This design was run with a modified .lib file in place of the original IHP SG13G2 PDK's. Gate delays, capacitances and power were changed (see the excerpt below), so these are not the results of the original IHP SG13G2. The PDK's .lef, .gds and wire RC files are unchanged.

## config.mk

```make
export PLATFORM = ihp-sg13g2
export DESIGN_NAME = llc_input_queue
export DESIGN_NICKNAME = d
export VERILOG_FILES = /design/src/rtl/llc_input_queue.sv
export SDC_FILE = /design/constraint.sdc
export NUM_CORES = 1
export LEC_CHECK = 0
export BUFFER_PORTS_ARGS = -buffer_cell sg13g2_buf_2
export CAP_MARGIN = 40
export CELL_PAD_IN_SITES_DETAIL_PLACEMENT = 0
export CELL_PAD_IN_SITES_GLOBAL_PLACEMENT = 2
export CORE_MARGIN = 20
export CORE_UTILIZATION = 45
export CTS_CLUSTER_DIAMETER = 80
export DETAILED_ROUTE_END_ITERATION = 10
export GPL_TIMING_DRIVEN = 0
export LIB_FILES = /design/modified/sg13g2_stdcell_typ_1p20V_25C.lib
export PLACE_DENSITY = 0.8
export SLEW_MARGIN = 20
export SYNTH_ARGS = -nofsm -noshare
export SYNTH_HDL_FRONTEND = slang
export SYNTH_SLANG_ARGS = --single-unit
```

## constraint.sdc

```tcl
create_clock -name clk -period 1.7 [get_ports clk]
set_clock_uncertainty 0.2 [all_clocks]
set_input_delay 0.34 -clock clk [delete_from_list [all_inputs] [get_ports clk]]
set_output_delay 0.34 -clock clk [all_outputs]
set_load 0.05 [all_outputs]
```

## src/rtl/llc_input_queue.sv

```systemverilog
// rtl/llc_input_queue.sv - LLC per-channel input queue; optional fall-through via LLC_INQ_BYPASS_EN
module llc_input_queue #(
  parameter int DEPTH  = 4,
  parameter int DATA_W = 64,
  parameter int ADDR_W = 28
) (
  input  logic                       clk,
  input  logic                       rst,
  input  logic                       in_valid,
  output logic                       in_ready,
  input  logic [DATA_W-1:0]          in_data,
  input  logic [ADDR_W-1:0]          in_addr,
  output logic                       valid_int,
  output logic [DATA_W-1:0]          head_data,
  output logic [ADDR_W-1:0]          head_addr,
  input  logic                       get,
  input  logic                       flush,
  output logic [$clog2(DEPTH+1)-1:0] count,
  output logic                       underflow
);

  localparam int PTR_W = $clog2(DEPTH);
  localparam int CNT_W = $clog2(DEPTH + 1);

  logic [DATA_W-1:0] data_mem_q [DEPTH];
  logic [ADDR_W-1:0] addr_mem_q [DEPTH];

  logic [PTR_W-1:0] wr_ptr_q, wr_ptr_d;
  logic [PTR_W-1:0] rd_ptr_q, rd_ptr_d;
  logic [CNT_W-1:0] count_q, count_d;
  logic             underflow_q, underflow_d;

  logic empty;
  logic full;
  logic push;
  logic pop;
  logic bypass_take;

  assign empty     = (count_q == '0);
  assign full      = (count_q == CNT_W'(DEPTH));
  // Readiness only looks at occupancy, so a full queue refuses a push even when the head is popped.
  assign in_ready  = !full && !rst;
  assign count     = count_q;
  assign underflow = underflow_q;

  // Head presentation to the decoder, optionally falling through from the input when empty
  always_comb begin
    valid_int   = !empty;
    head_data   = data_mem_q[rd_ptr_q];
    head_addr   = addr_mem_q[rd_ptr_q];
    bypass_take = 1'b0;
`ifdef LLC_INQ_BYPASS_EN
    if (empty) begin
      valid_int   = in_valid;
      head_data   = in_data;
      head_addr   = in_addr;
      bypass_take = in_valid && get;
    end
`endif
  end

  // A bypassed packet is consumed straight from the input and never occupies a slot.
  assign push = in_valid && in_ready && !bypass_take;
  assign pop  = get && !empty;

  // Next-state for pointers, occupancy and the sticky underflow flag
  always_comb begin
    wr_ptr_d    = wr_ptr_q;
    rd_ptr_d    = rd_ptr_q;
    count_d     = count_q;
    underflow_d = underflow_q;

    if (get && !valid_int) begin
      underflow_d = 1'b1;
    end

    if (flush) begin
      wr_ptr_d = '0;
      rd_ptr_d = '0;
      count_d  = '0;
    end else begin
      if (push) begin
        wr_ptr_d = wr_ptr_q + PTR_W'(1);
      end
      if (pop) begin
        rd_ptr_d = rd_ptr_q + PTR_W'(1);
      end
      if (push && !pop) begin
        count_d = count_q + CNT_W'(1);
      end else if (pop && !push) begin
        count_d = count_q - CNT_W'(1);
      end
    end
  end

  // Control state registers with synchronous reset
  always_ff @(posedge clk) begin
    if (rst) begin
      wr_ptr_q    <= '0;
      rd_ptr_q    <= '0;
      count_q     <= '0;
      underflow_q <= 1'b0;
    end else begin
      wr_ptr_q    <= wr_ptr_d;
      rd_ptr_q    <= rd_ptr_d;
      count_q     <= count_d;
      underflow_q <= underflow_d;
    end
  end

  // Payload storage; contents are left unreset and a flushed push is never written
  always_ff @(posedge clk) begin
    if (!rst && push && !flush) begin
      data_mem_q[wr_ptr_q] <= in_data;
      addr_mem_q[wr_ptr_q] <= in_addr;
    end
  end

endmodule
```

## ihp-sg13g2_excerpts/config.mk

```make
# From ihp-sg13g2/config.mk (excerpt)
# A value set with ?= is a default, which the design's own settings replace.
export DONT_USE_CELLS += \
sg13g2_lgcp_1 \
sg13g2_sighold \
sg13g2_slgcp_1 \
sg13g2_dfrbp_2
export CORE_MARGIN ?= 17.5
export PLACE_DENSITY ?= 0.65
export MIN_ROUTING_LAYER    ?= Metal2
export MAX_ROUTING_LAYER    ?= Metal5
```

## ihp-sg13g2_excerpts/tech.lef

```lef
# From ihp-sg13g2/lef/sg13g2_tech.lef (excerpt)
LAYER Metal2
  TYPE ROUTING ;
  DIRECTION VERTICAL ;
  PITCH 0.48 ;
  WIDTH 0.20 ;
END Metal2
LAYER Metal3
  TYPE ROUTING ;
  DIRECTION HORIZONTAL ;
  PITCH 0.42 ;
  WIDTH 0.20 ;
END Metal3
LAYER Metal4
  TYPE ROUTING ;
  DIRECTION VERTICAL ;
  PITCH 0.48 ;
  WIDTH 0.20 ;
END Metal4
LAYER Metal5
  TYPE ROUTING ;
  DIRECTION HORIZONTAL ;
  PITCH 0.42 ;
  WIDTH 0.20 ;
END Metal5
# From ihp-sg13g2/lef/sg13g2_stdcell.lef (excerpt)
SITE CoreSite
  CLASS CORE ;
  SIZE 0.48 BY 3.78 ;
END CoreSite
```

## ihp-sg13g2_excerpts/setRC.tcl

```tcl
# From ihp-sg13g2/setRC.tcl (excerpt)
# kohm/um and pF/um, for estimates until the routed wires are extracted.
set_layer_rc -layer Metal2 -resistance 2.53519E-03 -capacitance 1.69121E-04
set_layer_rc -layer Metal3 -resistance 1.54329E-03 -capacitance 1.82832E-04
set_layer_rc -layer Metal4 -resistance 6.31424E-04 -capacitance 1.66454E-04
set_layer_rc -layer Metal5 -resistance 6.84051E-04 -capacitance 8.57431E-05
set_wire_rc -signal -resistance 2.07259E-03 -capacitance 1.73072E-04
set_wire_rc -clock -resistance 2.48603E-03 -capacitance 1.44812E-04
```

## ihp-sg13g2_excerpts/modified/cells.lib

```liberty
/* Modified .lib (not the original IHP SG13G2 values) */
/* An excerpt, not the whole library; the values are the modified ones that the flow read. Cells:
   for some kinds of gate, the type with the most instances after synthesis of the first run. Some
   cells of the worst setup path after synthesis of the first run are included. Delay tables are
   given for some arcs of that path, cut to the rows and columns near its slews and loads. Of an
   arc's conditions, only those that set its delay on the path are kept. The other tables are
   samples, cut to their first index points. Everything else is left out. */
/* /design/modified/sg13g2_stdcell_typ_1p20V_25C.lib (modified) */
library (sg13g2_stdcell_typ_1p20V_25C) {
  delay_model : table_lookup;
  capacitive_load_unit (1,pf);
  leakage_power_unit : "1pW";
  time_unit : "1ns";
  voltage_unit : "1V";
  nom_voltage : 1.2;
  power_lut_template (POWER_7x7ds1) {
    variable_1 : input_transition_time;
    variable_2 : total_output_net_capacitance;
  }
  lu_table_template (TIMING_DELAY_7x7ds1) {
    variable_1 : input_net_transition;
    variable_2 : total_output_net_capacitance;
  }
  power_lut_template (passive_POWER_7x1ds1) {
    variable_1 : input_transition_time;
  }
  cell (sg13g2_a21oi_1) {
    area : 9.072;
    cell_leakage_power : 145.386;
    pin (Y) {
      direction : "output";
      function : "!((A1*A2)+B1)";
      timing () {
        related_pin : "A1";
        timing_sense : negative_unate;
        timing_type : combinational;
        cell_rise (TIMING_DELAY_7x7ds1) {
          index_1 ("0.0186, 0.0966");
          index_2 ("0.001, 0.0234, 0.039");
          values ( \
            "0.0328371, 0.125092, 0.188115", \
            "0.0508535, 0.147813, 0.211133" \
          );
        }
      }
    }
    pin (A1) {
      direction : "input";
      capacitance : 0.00259197;
    }
    pin (A2) {
      direction : "input";
      capacitance : 0.00262256;
    }
    pin (B1) {
      direction : "input";
      capacitance : 0.00247533;
    }
  }
  cell (sg13g2_and3_1) {
    area : 12.7008;
    cell_leakage_power : 306.524;
    pin (X) {
      direction : "output";
      function : "(A*B*C)";
      timing () {
        related_pin : "A";
        timing_sense : positive_unate;
        timing_type : combinational;
        cell_rise (TIMING_DELAY_7x7ds1) {
          index_1 ("0.0186, 0.0966");
          index_2 ("0.001, 0.0234");
          values ( \
            "0.0593343, 0.109235", \
            "0.080322, 0.13056" \
          );
        }
      }
    }
    pin (A) {
      direction : "input";
      capacitance : 0.00172429;
    }
    pin (B) {
      direction : "input";
      capacitance : 0.0017098;
    }
    pin (C) {
      direction : "input";
      capacitance : 0.00171529;
    }
  }
  cell (sg13g2_buf_1) {
    area : 7.2576;
    pin (X) {
      direction : "output";
      function : "A";
      timing () {
        related_pin : "A";
        timing_sense : positive_unate;
        timing_type : combinational;
        cell_rise (TIMING_DELAY_7x7ds1) {
          index_1 ("0.0186, 0.0966");
          index_2 ("0.001, 0.0234, 0.039");
          values ( \
            "0.0342936, 0.0795673, 0.109635", \
            "0.0572523, 0.102967, 0.133084" \
          );
        }
      }
    }
    pin (A) {
      direction : "input";
      capacitance : 0.00158437;
    }
  }
  cell (sg13g2_buf_2) {
    area : 9.072;
    pin (X) {
      direction : "output";
      function : "A";
      timing () {
        related_pin : "A";
        timing_sense : positive_unate;
        timing_type : combinational;
        cell_rise (TIMING_DELAY_7x7ds1) {
          index_1 ("0.0186, 0.0966");
          index_2 ("0.001, 0.0468, 0.078, 0.1296");
          values ( \
            "0.0386871, 0.0870794, 0.117277, 0.166923", \
            "0.0645208, 0.113659, 0.143824, 0.193435" \
          );
        }
      }
    }
    pin (A) {
      direction : "input";
      capacitance : 0.00183348;
    }
  }
  cell (sg13g2_buf_8) {
    area : 23.5872;
    cell_leakage_power : 893.57;
    pin (X) {
      direction : "output";
      function : "A";
      internal_power () {
        related_pin : "A";
        rise_power (POWER_7x7ds1) {
          index_1 ("0.0186, 0.0966, 0.174");
          index_2 ("0.001, 0.1872");
          values ( \
            "0.0394894, 0.0440058", \
            "0.0387115, 0.0418367", \
            "0.0391976, 0.0411826" \
          );
        }
      }
    }
    pin (A) {
      direction : "input";
      capacitance : 0.00599605;
    }
  }
  cell (sg13g2_dfrbpq_1) {
    area : 48.9888;
    cell_leakage_power : 1092.5;
    pin (Q) {
      direction : "output";
      function : "IQ";
      timing () {
        related_pin : "CLK";
        timing_sense : non_unate;
        timing_type : rising_edge;
        cell_rise (TIMING_DELAY_7x7ds1) {
          index_1 ("0.0186, 0.0966");
          index_2 ("0.001, 0.0234, 0.039");
          values ( \
            "0.134428, 0.190538, 0.22779", \
            "0.166739, 0.223344, 0.260695" \
          );
        }
      }
    }
    pin (CLK) {
      direction : "input";
      capacitance : 0.0026312;
      internal_power () {
        rise_power (passive_POWER_7x1ds1) {
          index_1 ("0.0186, 0.0966, 0.174");
          values ( \
            "0.012041, 0.0116199, 0.0116487" \
          );
        }
      }
    }
    pin (D) {
      direction : "input";
      capacitance : 0.00134864;
    }
    pin (RESET_B) {
      direction : "input";
      capacitance : 0.00483233;
    }
    ff (IQ,IQN) {
      clear : "RESET_B'";
      clocked_on : "CLK";
      next_state : "D";
    }
  }
  cell (sg13g2_inv_1) {
    area : 5.4432;
    cell_leakage_power : 91.9847;
    pin (Y) {
      direction : "output";
      function : "!(A)";
      timing () {
        related_pin : "A";
        timing_sense : negative_unate;
        timing_type : combinational;
        cell_rise (TIMING_DELAY_7x7ds1) {
          index_1 ("0.0186, 0.0966, 0.174");
          index_2 ("0.001, 0.0234");
          values ( \
            "0.0232381, 0.0959335", \
            "0.0450117, 0.143938", \
            "0.055889, 0.181964" \
          );
        }
      }
    }
    pin (A) {
      direction : "input";
      capacitance : 0.00192119;
    }
  }
  cell (sg13g2_mux2_1) {
    area : 18.144;
    cell_leakage_power : 630.628;
    pin (X) {
      direction : "output";
      function : "(!S*A0)+(S*A1)";
      internal_power () {
        related_pin : "S";
        rise_power (POWER_7x7ds1) {
          index_1 ("0.0186, 0.0966");
          index_2 ("0.001, 0.0234");
          values ( \
            "0.0139782, 0.0145643", \
            "0.0138376, 0.014394" \
          );
        }
      }
    }
    pin (A0) {
      direction : "input";
      capacitance : 0.00191858;
    }
    pin (A1) {
      direction : "input";
      capacitance : 0.00199038;
    }
    pin (S) {
      direction : "input";
      capacitance : 0.00348471;
    }
  }
  cell (sg13g2_mux4_1) {
    area : 38.1024;
    pin (X) {
      direction : "output";
      function : "(A0*(!S0*!S1))+(A1*(S0*!S1))+(A2*(!S0*S1))+(A3*(S0*S1))";
      timing () {
        related_pin : "S0";
        timing_sense : negative_unate;
        timing_type : combinational;
        when : "(A2 * !A3 * S1)";
        cell_fall (TIMING_DELAY_7x7ds1) {
          index_1 ("0.0966, 0.174");
          index_2 ("0.0234, 0.039, 0.0648, 0.108");
          values ( \
            "0.261642, 0.295119, 0.345314, 0.425929", \
            "0.282532, 0.315646, 0.36599, 0.446658" \
          );
        }
      }
    }
    pin (A0) {
      direction : "input";
      capacitance : 0.00191986;
    }
    pin (A1) {
      direction : "input";
      capacitance : 0.00190422;
    }
    pin (A2) {
      direction : "input";
      capacitance : 0.00191892;
    }
    pin (A3) {
      direction : "input";
      capacitance : 0.00196154;
    }
    pin (S0) {
      direction : "input";
      capacitance : 0.00569166;
    }
    pin (S1) {
      direction : "input";
      capacitance : 0.00346245;
    }
  }
  cell (sg13g2_nand3_1) {
    area : 9.072;
    cell_leakage_power : 108.981;
    pin (Y) {
      direction : "output";
      function : "!(A*B*C)";
      timing () {
        related_pin : "A";
        timing_sense : negative_unate;
        timing_type : combinational;
        cell_rise (TIMING_DELAY_7x7ds1) {
          index_1 ("0.0186, 0.0966");
          index_2 ("0.001, 0.0234");
          values ( \
            "0.0184454, 0.0643588", \
            "0.0354918, 0.095305" \
          );
        }
      }
    }
    pin (A) {
      direction : "input";
      capacitance : 0.0025342;
    }
    pin (B) {
      direction : "input";
      capacitance : 0.00264835;
    }
    pin (C) {
      direction : "input";
      capacitance : 0.00262167;
    }
  }
  cell (sg13g2_nor2_1) {
    area : 7.2576;
    cell_leakage_power : 103.654;
    pin (Y) {
      direction : "output";
      function : "!(A+B)";
      timing () {
        related_pin : "A";
        timing_sense : negative_unate;
        timing_type : combinational;
        cell_rise (TIMING_DELAY_7x7ds1) {
          index_1 ("0.0186, 0.0966");
          index_2 ("0.001, 0.0234");
          values ( \
            "0.0276856, 0.114125", \
            "0.043303, 0.134666" \
          );
        }
      }
    }
    pin (A) {
      direction : "input";
      capacitance : 0.00209807;
    }
    pin (B) {
      direction : "input";
      capacitance : 0.00201415;
    }
  }
  cell (sg13g2_or2_1) {
    area : 9.072;
    cell_leakage_power : 199.917;
    pin (X) {
      direction : "output";
      function : "(A+B)";
      timing () {
        related_pin : "A";
        timing_sense : positive_unate;
        timing_type : combinational;
        cell_rise (TIMING_DELAY_7x7ds1) {
          index_1 ("0.0186, 0.0966");
          index_2 ("0.001, 0.0234");
          values ( \
            "0.045657, 0.0990962", \
            "0.0757596, 0.129623" \
          );
        }
      }
    }
    pin (A) {
      direction : "input";
      capacitance : 0.00241938;
    }
    pin (B) {
      direction : "input";
      capacitance : 0.00225118;
    }
  }
  cell (sg13g2_tiehi) {
    area : 7.2576;
    cell_leakage_power : 77.8086;
    pin (L_HI) {
      direction : "output";
      function : "1";
    }
  }
  cell (sg13g2_xnor2_1) {
    area : 14.5152;
    cell_leakage_power : 465.493;
    pin (Y) {
      direction : "output";
      function : "!(A^B)";
      timing () {
        related_pin : "A";
        timing_sense : non_unate;
        timing_type : combinational;
        cell_rise (TIMING_DELAY_7x7ds1) {
          index_1 ("0.0186, 0.0966");
          index_2 ("0.001, 0.0234");
          values ( \
            "0.0402531, 0.137947", \
            "0.060634, 0.161751" \
          );
        }
      }
    }
    pin (A) {
      direction : "input";
      capacitance : 0.00393525;
    }
    pin (B) {
      direction : "input";
      capacitance : 0.00356182;
    }
  }
}
```

The following results are with the modified .lib, not the original.
**Word level (Yosys, flattened, before mapping)**

Memories as Yosys holds them, arrays and structs flattened. A register that Yosys moved wholly into a read port is not among the register bits.
Cells that the tools add are included.

- Bits in registers: 8
- Latch bits: 0
- Memory bits (writable): 368
- ROM bits: 0
- Bits of input ports: 97
- Output and inout bits: 98
- Word-level logic and storage cells: 36
- Memories kept: 2

- Add/subtract/negate cells: 4
- $mul: 0
- Divide/modulo/power cells: 0
- Magnitude comparators: 0
- Equal/unequal tests: 1
- Shift-type cells: 0
- Muxes and demuxes: 8
- Bitwise gates (word level): 0
- Reduce and logical (&&, ||, !) cells: 17

Memories:

| name | depth | width | read ports | clocked after Yosys merged registers in | write ports | line | RTL |
|---|---|---|---|---|---|---|---|
| data_mem_q | 4 | 64 | 1 | 1 | 1 | 25 | `logic [DATA_W-1:0] data_mem_q [DEPTH];` |
| addr_mem_q | 4 | 28 | 1 | 1 | 1 | 26 | `logic [ADDR_W-1:0] addr_mem_q [DEPTH];` |

Operators with widths:

| kind | number |
|---|---|
| $logic_and 1x1->1 | 8 |
| $mux 2 | 4 |
| $logic_not 1->1 | 6 |
| $mux 3 | 2 |
| $add 2x1->2 const B | 2 |
| $add 3x1->3 const B | 1 |
| $eq 3x3->1 const B | 1 |
| $logic_not 3->1 | 1 |
| $sub 3x1->3 const B | 1 |
| $mux 1 | 2 |
| $reduce_bool 2->1 | 1 |
| $reduce_or 2->1 | 1 |

**Logic depth before layout (Yosys ltp)**

Gate-level depths: netlist of the first run.

- Word-level depth: 8
- Gate-level depth with buffers: 8
- Mapped depth without buffers: 5

**Worst setup path before layout of the first run**

OpenSTA, ideal clock, no wires.

- Path type: reg-to-output
- From: reg with a tool-made name
- To: out head_addr[0]
- Arrival: 0.702 ns
- Required time: 1.160 ns
- Slack: 0.458 ns
- Stages on the path, launching flop included: 5
- Buffers on the path: 3
- Cell sequence: dfrbpq_1 buf_1 buf_1 buf_2 mux4_1

RTL lines:

| item | line | RTL |
|---|---|---|
| end, declared | 15 | `output logic [ADDR_W-1:0] head_addr,` |

**The excerpt's cells in the synthesized netlist of the first run**

Cells by type:

| cell | number | area of all instances (um2) |
|---|---|---|
| dfrbpq_1 | 378 | 18517.8 |
| mux2_1 | 368 | 6677.0 |
| mux4_1 | 92 | 3505.4 |
| buf_8 | 29 | 684.0 |
| buf_2 | 19 | 172.4 |
| buf_1 | 19 | 137.9 |
| nor2_1 | 9 | 65.3 |
| a21oi_1 | 6 | 54.4 |
| xnor2_1 | 3 | 43.5 |
| nand3_1 | 3 | 27.2 |
| inv_1 | 3 | 16.3 |
| or2_1 | 2 | 18.1 |
| and3_1 | 1 | 12.7 |
| tiehi | 1 | 7.3 |
| types not in the excerpt (14) | 25 | 317.5 |
| all cells | 958 | 30256.9 |

**Slew, load and delay along the worst setup path after synthesis of the first run**

OpenSTA, ideal clock, no wires.

- Path type: reg-to-output
- Clock arrival at the launching flip-flop: 0.0000 ns

Arcs:

| cell | arc | transitions | input slew (ns) | fanout | load (pF) | cell delay (ns) |
|---|---|---|---|---|---|---|
| dfrbpq_1 | CLK->Q | rise->rise | 0.0000 | 1 | 0.0016 | 0.1282 |
| buf_1 | A->X | rise->rise | 0.0168 | 3 | 0.0048 | 0.0415 |
| buf_1 | A->X | rise->rise | 0.0206 | 9 | 0.0266 | 0.0864 |
| buf_2 | A->X | rise->rise | 0.0805 | 10 | 0.0678 | 0.1285 |
| mux4_1 | S0->X | rise->fall | 0.1013 | 1 | 0.0500 | 0.3178 |

- Arrival: 0.7023 ns
- Required time: 1.1600 ns
- Slack: 0.4577 ns

The following results are with the modified .lib, not the original.
==> reports/metrics.csv, run 1 <==
metric,value,unit
dp_hpwl,41.6,mm
place_inst,1588,
final_cells,1648,
antenna_found_initial,0,
cp_max_fo,8,
ys.flop_type,dfrbpq_1,
whs_path_depth,2,
grt_util_metal4,0.000288,
coreArea,65500,µm²
cts_buffer_depth,3,
antennaDiodeCount,0,
die_x,299,µm
finalCriticalPeriod,1600,ps
nFillCells,3210,
track_usage,0.0800,
hold_viol_final,0,
synthesis.instances,958,
drv_cap,0,
gp_congestion,0.518,
clk_pin_slew,20,ps
maxSlewViolCount,0,
rows,67,
synth_area_leaders,"dfrbpq_1 61%, mux2_1 22%, mux4_1 12%",
grtUsagemetal2,0.191,
finalWirelength,54.7,mm
synth_cell_types,28,
crit_slowest_cell,mux4_1,
p_per_area,652,nW/µm²
io-pin-count,195,
period_share,0.942,
metal3_usage,0.134,
taps,0,
vias,9089,
hp-class,reg2reg,
path_class,reg2out,
syn_avg_cell_area,31.6,µm²
routed_via_density,5.52,
layout-drive-gt1-share,0.199,
drv_fanout,0,
final_core_util,0.576,
drt_first_pass_iters,4,
cts_buffers,57,
cp_cell_sequence,buf_1 -> buf_1 -> buf_1 -> mux4_1 -> buf_2,
cpPeakStageDelay,250,ps
die_h,299,µm
clock_latency,190,ps
grt_pass1_wl,81.8,mm
wire_per_inst,33.2,µm
syn-cell-area,30300,µm²
syn_to_final_growth,24.6,%
grt_pass1_vias,10600,
max_freq,0.625,GHz
netlist.area_leader.share,0.612,
clockRootBuffer,buf_8,
path_common_cell,buf_1,
die_area,89600,µm²
netlist_top_cells_count,"378 x dfrbpq_1, 368 x mux2_1, 92 x mux4_1",
ff2ff_path_depth,10,
synth_seq_cells,378,
drc,0,
post-synth-top-count-cell,dfrbpq_1,
ys_warn_count,1,
cts_tree,done,
outcome,finished clean,
final_nets,1744,
leakage,2990,nW
cp.required,1160,ps
cts_hold_buffers,0,
finalSetupViolCount,0,
synth_seq_area_share,0.612,
port_buffers,192,
ant_nets,0,
end_kind,primary output,
top_usage_layer,Metal2,
irDropWorstVdd,7.75,mV
htreeDepth,3,
initialDrtViolationCount,248,
cp-start-kind,flop,
max-slew-margin-rel,0.881,
start_util,0.462,
synth_area_leader_cell,dfrbpq_1,
grt_max_degree,9,
cp_data_arrival_time,1060,ps
cts.sink_count,378,
rsz0062_at_grt,no,
overflow,0,
worst_slew_pin_slew,297,ps
==> worst paths after layout <==
check	start	endpoint	slack, ps
min	underflow	underflow	20
min reg2reg	underflow	underflow	20
max	flop	head_data[2]	100
max reg2reg	count[2]	data_mem_q[2][28]	200
==> flip-flops by register name, indices dropped and copies added (netlist names), named ones only <==
signal and flops:
rd_ptr_q 2, addr_mem_q 112, wr_ptr_q 2, data_mem_q 256, underflow 1, count 3
==> routing by layer <==
layer	vias up	wire length [µm]
Metal2	4072	29300
Metal5	-	0
Metal3	28	25100
Metal4	0	236
Metal1	4989	-
==> worst max-delay path: cells and delay by family, from the launching register on <==
family	cells	cell delay, ps
multiplexers	1	250
buffers and inverters	4	490
flip-flops	1	140
==> stage by stage <==
| step | setup TNS, ps | setup WS [ps] | area, µm² | total power, W | hold slack, ps |
|---|---|---|---|---|---|
| after CTS | 0 | 6.59 | 37700 | 0.0247 | 15.8 |
| after detailed placement | -3540 | -61.3 | 35200 | 0.0176 | 11.6 |
| after global placement | 0 | 156 | 34700 | 0.0175 | 10.5 |
| final | 0 | 99.0 | 37700 | 0.0246 | 15.4 |
| after floorplan | 0 | 458 | 33000 | 0.0168 | 29.7 |
| after global routing | 0 | 0.0741 | 37700 | 0.0252 | 21.3 |
==> cells in the final DEF (no fill, tap or decap), types with 2 or more instances in the layout <==
| cell type | Yosys | routed |
|---|---|---|
| xnor2_1 | 3 | 3 |
| dfrbpq_1 | 378 | 378 |
| a21oi_1 | 6 | 6 |
| nand3_1 | 3 | 3 |
| buf_16 | 0 | 48 |
| inv_1 | 3 | 3 |
| xor2_1 | 2 | 2 |
| buf_1 | 19 | 63 |
| nor4_2 | 2 | 2 |
| nand2_1 | 3 | 3 |
| tiehi | 1 | 378 |
| buf_2 | 19 | 218 |
| nor2_1 | 9 | 9 |
| mux4_1 | 92 | 92 |
| a21o_1 | 2 | 2 |
| buf_8 | 29 | 40 |
| buf_4 | 6 | 16 |
| or2_1 | 2 | 2 |
| mux2_1 | 368 | 368 |
| nand2b_1 | 2 | 2 |
==> power breakdown <==
group	total (W)	switching (W)	internal [W]
Clock	0.00713	0.00224	0.00489
Combinational	0.00284	0.00130	0.00154
Sequential	0.0146	0.000226	0.0144
==> timing repair <==
action,4_1_cts,5_1_grt
setup endpoints to repair,62,46
setup buffers,0,0
gates resized for setup,23,5
==> area by class of cell <==
| cell class | instances | area [µm²] | share of cell area |
|---|---|---|---|
| flip-flops and latches | 378 | 18500 | 0.491 |
| multi-input cells | 503 | 10600 | 0.282 |
| tie cells | 378 | 2740 | 0.0727 |
| clock buffers | 59 | 2430 | 0.0644 |
| repair buffers | 253 | 2280 | 0.0604 |
| plain buffers | 73 | 1080 | 0.0287 |
| inverters | 3 | 16.3 | 0.000433 |
| clock inverters | 1 | 10.9 | 0.000289 |
==> logic make-up (layout without fill, tap and decap cells) <==
group	count (synthesis)	in the layout	share of synthesized area
simple gates	29	29	0.00941
compound gates	9	9	0.00312
other cells	1	378	0.000240
mux	460	460	0.337
xor+xnor	5	5	0.00240
flops	378	378	0.612
buf+inv	76	389	0.0363
Power figures use the tool's default switching activity.
==> run 2, diff against run 1 <==
- ABC_AREA: not set -> 1
- CORE_UTILIZATION: 45 -> 44
- PLACE_DENSITY: 0.8 -> 0.87
The following results are with the modified .lib, not the original.
==> reports/metrics.csv, run 2 <==
metric,value,unit,change
outcome,finished clean,,
wire_per_inst,29.8,µm,-10%
layout_commonest_cell,tiehi,,
worst_slew_pin_slew,336,ps,+38.7 ps
path_class,reg2out,,
gp_congestion,0.514,,-0.85%
ys_warn_count,1,,unchanged
drc,0,,unchanged
cts_buffer_depth,3,,unchanged
syn-cell-area,34500,µm²,+14%
cp_data_arrival_time,1120,ps,+60 ps
syn_avg_cell_area,17.6,µm²,-44%
worstHoldStart,addr_mem_q[2][7],,
top_usage_layer,Metal2,,
r2r_start,count[0],,
drt_first_pass_iters,4,,unchanged
synth_cell_types,24,,-14%
irDropWorstVdd,12.3,mV,+59%
largest-register,data_mem_q,,
dp_hpwl,62.9,mm,+51%
end_kind,primary output,,
post-synth-top-count-cell,dfrbpq_1,,
cts_tree,done,,
netlist_top_cells_count,"378 x dfrbpq_1, 331 x nor2_1, 301 x a21oi_1",,
layout-drive-gt1-share,0.274,,+0.0748
cts.sink_count,378,,unchanged
grt_max_degree,9,,unchanged
die_h,320,µm,+6.9%
start_util,0.447,,-0.0149
syn_to_final_growth,26.7,%,
antennaDiodeCount,0,,unchanged
grt_pass1_vias,16100,,+52%
cts_hold_buffers,0,,unchanged
io-pin-count,195,,unchanged
hp-class,reg2reg,,
grtUsagemetal2,0.246,,+0.0545
metal3_usage,0.175,,+0.0409
largest_reg_flops,256,,unchanged
rows,73,,+9.0%
cp.required,1160,ps,about the same
track_usage,0.104,,+0.0238
final_cell_mix,"378 x tiehi, 376 x dfrbpq_1, 331 x nor2_1",,
synth_area_leader_cell,dfrbpq_1,,
netlist.area_leader.share,0.537,,-0.0753
synth_area_leaders,"dfrbpq_1 54%, a21oi_1 7.9%, o21ai_1 7.3%",,
port_buffers,193,,+0.52%
synth_seq_cells,378,,unchanged
synthesis.instances,1965,,+110%
die_area,102000,µm²,+14%
finalSetupViolCount,0,,unchanged
taps,0,,unchanged
wl_metal4,1.36,mm,+480%
route.metal3.wl,37.8,mm,+51%
period_share,0.976,,+0.0341
nFillCells,4219,,+31%
leakage,3380,nW,+13%
max-slew-margin-rel,0.866,,-0.0154
ff2ff_path_depth,12,,+2
rsz0062_at_grt,yes,,
clock_latency,170,ps,-20 ps
tns,0,ps,unchanged
overflow,0,,unchanged
regToRegEndpoint,data_mem_q[1][2],,
ys.flop_type,dfrbpq_1,,
min_to,addr_mem_q[2][7],,
hold_viol_final,0,,unchanged
finalCriticalPeriod,1660,ps,+57.9 ps
coreArea,77200,µm²,+18%
power,0.0257,W,+4.6%
final_core_util,0.566,,-0.00921
antenna_found_initial,0,,unchanged
cp_max_fo,8,,unchanged
grt_pass1_wl,121,mm,+48%
clockRootBuffer,buf_16,,
whs_path_depth,2,,unchanged
maxSlewViolCount,0,,unchanged
ant_nets,0,,unchanged
p_per_area,589,nW/µm²,-9.8%
r2r_slack,150,ps,-50 ps
clk_pin_slew,20,ps,about the same
synth_seq_area_share,0.537,,-0.0753
finalWirelength,81.8,mm,+50%
vias,15000,,+65%
cts_buffers,57,,unchanged
drv_fanout,0,,unchanged
drv_cap,0,,unchanged
cp-start-kind,flop,,
initialDrtViolationCount,592,,+140%
max_freq,0.603,GHz,-3.5%
final_nets,2841,,+63%
routed_via_density,5.47,,-0.80%
htreeDepth,3,,unchanged
grt_util_metal4,0.00104,,+0.000754
drt-metal2-wl,42.6,mm,+45%
die_x,320,µm,+6.9%
[run 2: per-stage QoR]
step                      std cells  worst slack [ps]  hold WS (ps)  cell area, µm²
final                          2746              41.1          24.1           43700
after global routing           2746             -38.9          30.5           43700
after CTS                      2737             -13.6          25.5           43200
after detailed placement       2676              -199          20.9           40000
after global placement         2535              68.3          20.2           39000
after floorplan                2342               214          12.8           37200
[run 2: layout make-up]
type / count / area (µm²) / area share
buffer: 148 / 3310 / 0.0757
timing repair buffer: 344 / 3570 / 0.0816
sequential: 378 / 18500 / 0.424
clock buffer: 61 / 2660 / 0.0609
inverter: 195 / 1070 / 0.0245
multi-input combinational: 1242 / 11900 / 0.271
tie: 378 / 2740 / 0.0627
[run 2: critical path: stages, from the launching register on]
cell and delay [ps]:
dfrbpq_2 180, buf_8 60, buf_8 60, buf_1 90, buf_1 150, nor2_1 50, o21ai_1 220, buf_2 150
[run 2: how the worst max path moves through the flow]
| stage | from | end | slack (ps) | cells past startpoint |
|---|---|---|---|---|
| finish | flop | head_data[21] | 40 | 7 |
| global route | flop | head_addr[1] | -40 | 8 |
| CTS | flop | head_addr[1] | -10 | 8 |
| detailed placement | rst | addr_mem_q[1][25] | -200 | 12 |
| global placement | flop | head_data[38] | 70 | 6 |
| floorplan | flop | head_addr[0] | 210 | 7 |
[run 2: power by group]
group / switching, W / internal, W
Combinational: 0.00177 / 0.00128
Clock: 0.00241 / 0.00537
Sequential: 0.000317 / 0.0146
Total: 0.00450 / 0.0212
[run 2: kinds of logic after synthesis]
logic type	after synthesis	share of synthesized area
AOI/OAI and AO/OA	742	0.221
and+or+nand+nor	497	0.121
DFF	378	0.537
buffers and inverters	344	0.120
xor gates and xnor gates	3	0.00126
other	1	0.000210
[run 2: routing by layer]
| metal | up-vias | share of wire |
|---|---|---|
| Metal1 | 7944 | - |
| Metal2 | 6887 | 0.52 |
| Metal3 | 191 | 0.46 |
| Metal4 | 2 | 0.017 |
| Metal5 | - | 0.00032 |
[run 2: timing repair]
item	CTS	global route
setup endpoints to repair	159	38
gates resized for setup	106	60
setup buffers	1	9
pin swaps	21	35
gates cloned	0	0
==> run 3, diff against run 2 <==
- ABC_AREA: 1 -> not set
- CELL_PAD_IN_SITES_DETAIL_PLACEMENT: 0 -> not set
- CELL_PAD_IN_SITES_GLOBAL_PLACEMENT: 2 -> not set
- CORE_UTILIZATION: 44 -> 60
- GPL_ROUTABILITY_DRIVEN: not set -> 1
- PLACE_DENSITY: 0.87 -> 0.84
The following results are with the modified .lib, not the original.
==> reports/metrics.csv, run 3 (same netlist as run 1, synthesis figures left out) <==
metric,value,unit,change
clk_pin_slew,20,ps,about the same
metal3_usage,0.149,,-0.0262
ant_nets,0,,unchanged
die_h,265,µm,-17%
cts_buffers,57,,unchanged
fin_ws,85.8,ps,+44.8 ps
period_share,0.950,,-0.0263
initialDrtViolationCount,313,,-47%
clock_latency,180,ps,about the same
cp_data_arrival_time,1070,ps,-50 ps
layout-drive-gt1-share,0.196,,-0.0782
wire_per_inst,32.2,µm,+8.1%
drv_cap,0,,unchanged
internal_power,0.0208,W,-2.2%
die_area,70000,µm²,-32%
syn_to_final_growth,24.4,%,
cts.sink_count,378,,unchanged
cts_tree,done,,
clockRootBuffer,buf_8,,
start_util,0.616,,+0.169
hold_viol_final,0,,unchanged
outcome,finished clean,,
largest_reg_flops,256,,unchanged
p_sw,0.00373,W,-17%
drt_first_pass_iters,4,,unchanged
cts_buffer_depth,3,,unchanged
overflow,0,,unchanged
coreArea,49100,µm²,-36%
io-pin-count,195,,unchanged
antennaDiodeCount,0,,unchanged
track_usage,0.0987,,-0.00499
cp_max_fo,8,,unchanged
top_usage_layer,Metal2,,
grtUsagemetal2,0.258,,+0.0120
power.share.switching,0.152,,-0.0224
path_class,reg2out,,
taps,0,,unchanged
final_nets,1744,,-39%
rsz0062_at_grt,no,,
max_freq,0.620,GHz,+2.8%
max-slew-margin-rel,0.892,,+0.0259
power.share.clock,0.285,,-0.017
htreeDepth,3,,unchanged
finalSetupViolCount,0,,unchanged
cp.required,1160,ps,about the same
routed_via_density,5.69,,+3.9%
hp-class,reg2reg,,
irDropWorstVdd,12.5,mV,+1.1%
largest-register,data_mem_q,,
antenna_found_initial,0,,unchanged
pre_cts_ws,-7.93,ps,+191 ps
p_per_area,651,nW/µm²,+11%
p_comb_frac,0.116,,-0.003
final_cell_mix,"378 x dfrbpq_1, 378 x tiehi, 368 x mux2_1",,
drv_fanout,0,,unchanged
gp_congestion,0.538,,+4.7%
worst_slew_pin_slew,271,ps,-65.0 ps
finalCriticalPeriod,1610,ps,-44.8 ps
die_x,265,µm,-17%
final_cells,1646,,-40%
leakage,1670,nW,-51%
finalWirelength,53.0,mm,-35%
place_inst,1588,,-41%
drc,0,,unchanged
grt_pass1_vias,10600,,-34%
port_buffers,192,,-0.52%
grt_pass1_wl,80.2,mm,-34%
maxSlewViolCount,0,,unchanged
cts_setup_buffers,0,,-1
grt_util_metal4,0,,-0.00104
cp-start-kind,flop,,
rows,58,,-21%
vias,9358,,-38%
p_seq_frac,0.598,,+0.019
end_kind,primary output,,
grt_max_degree,9,,unchanged
dp_hpwl,40.3,mm,-36%
-- run 3: changes by cell type in the layout (fill, tap and decap cells not counted), moves of 28 or more --
cell / previous run / this run
buf_1: 116 / 67
buf_8: 86 / 38
nor2_1: 331 / 9
inv_1: 193 / 3
buf_16: 90 / 48
a21oi_1: 300 / 6
a21oi_2: 166 / 1
buf_4: 40 / 12
nor2_2: 141 / 1
o21ai_1: 276 / 0
mux4_1: 0 / 92
mux2_1: 0 / 368
-- run 3: path summary, 6_finish.rpt --
| path | endpoint | cells past startpoint | slack, ps | start |
|---|---|---|---|---|
| setup / recovery | head_addr[10] | 7 | 90 | flop |
| hold reg to reg | underflow | 2 | 30 | underflow |
| hold / removal | underflow | 2 | 30 | underflow |
| setup reg to reg | addr_mem_q[2][16] | 10 | 190 | count[2] |
-- run 3: layout make-up --
class | count | area (µm²)
Fill cell | 1760 | 11500
Tie cell | 378 | 2740
Sequential cell | 378 | 18500
Buffer | 73 | 1080
Clock inverter | 1 | 18.1
Inverter | 3 | 16.3
Clock buffer | 57 | 2390
Multi-Input combinational cell | 503 | 10600
Timing Repair Buffer | 253 | 2240
-- run 3: routing by layer --
metal,wire length (µm),vias to the layer above
Metal4,408,0
Metal2,30300,4320
Metal1,-,4985
Metal5,0,-
Metal3,22300,53
-- run 3: worst max-delay path: stages (launching register included) --
cell and delay [ps]:
dfrbpq_1 140, buf_1 50, buf_1 90, buf_2 120
buf_1 90, buf_1 160, mux4_1 150, buf_2 100
-- run 3: stage by stage --
step	utilization	hold slack [ps]	setup TNS, ps	power (W)	area, µm²
2_1_floorplan	-	29.7	0	0.0168	33000
3_3_place_gp	0.707	10.2	0	0.0175	34700
3_5_place_dp	0.716	24.2	-31.4	0.0176	35200
4_1_cts	0.765	28.3	0	0.0246	37600
5_1_grt	0.766	42.8	0	0.0251	37600
6_report	0.766	26.0	0	0.0245	37600
-- run 3: what timing repair did --
| item | in CTS | in global routing |
|---|---|---|
| hold buffers | 0 | 0 |
| setup endpoints to repair | 48 | 22 |
| gates resized for setup | 11 | 8 |
| pin swaps | 0 | 0 |
-- run 3: power groups by stage --
stage | Sequential, W | Combinational (W) | Clock, W
after detailed placement | 0.0147 | 0.00283 | 0
final | 0.0147 | 0.00285 | 0.00699
after global routing | 0.0147 | 0.00300 | 0.00733
after global placement | 0.0147 | 0.00279 | 0
after CTS | 0.0147 | 0.00286 | 0.00706
after floorplan | 0.0146 | 0.00219 | 0
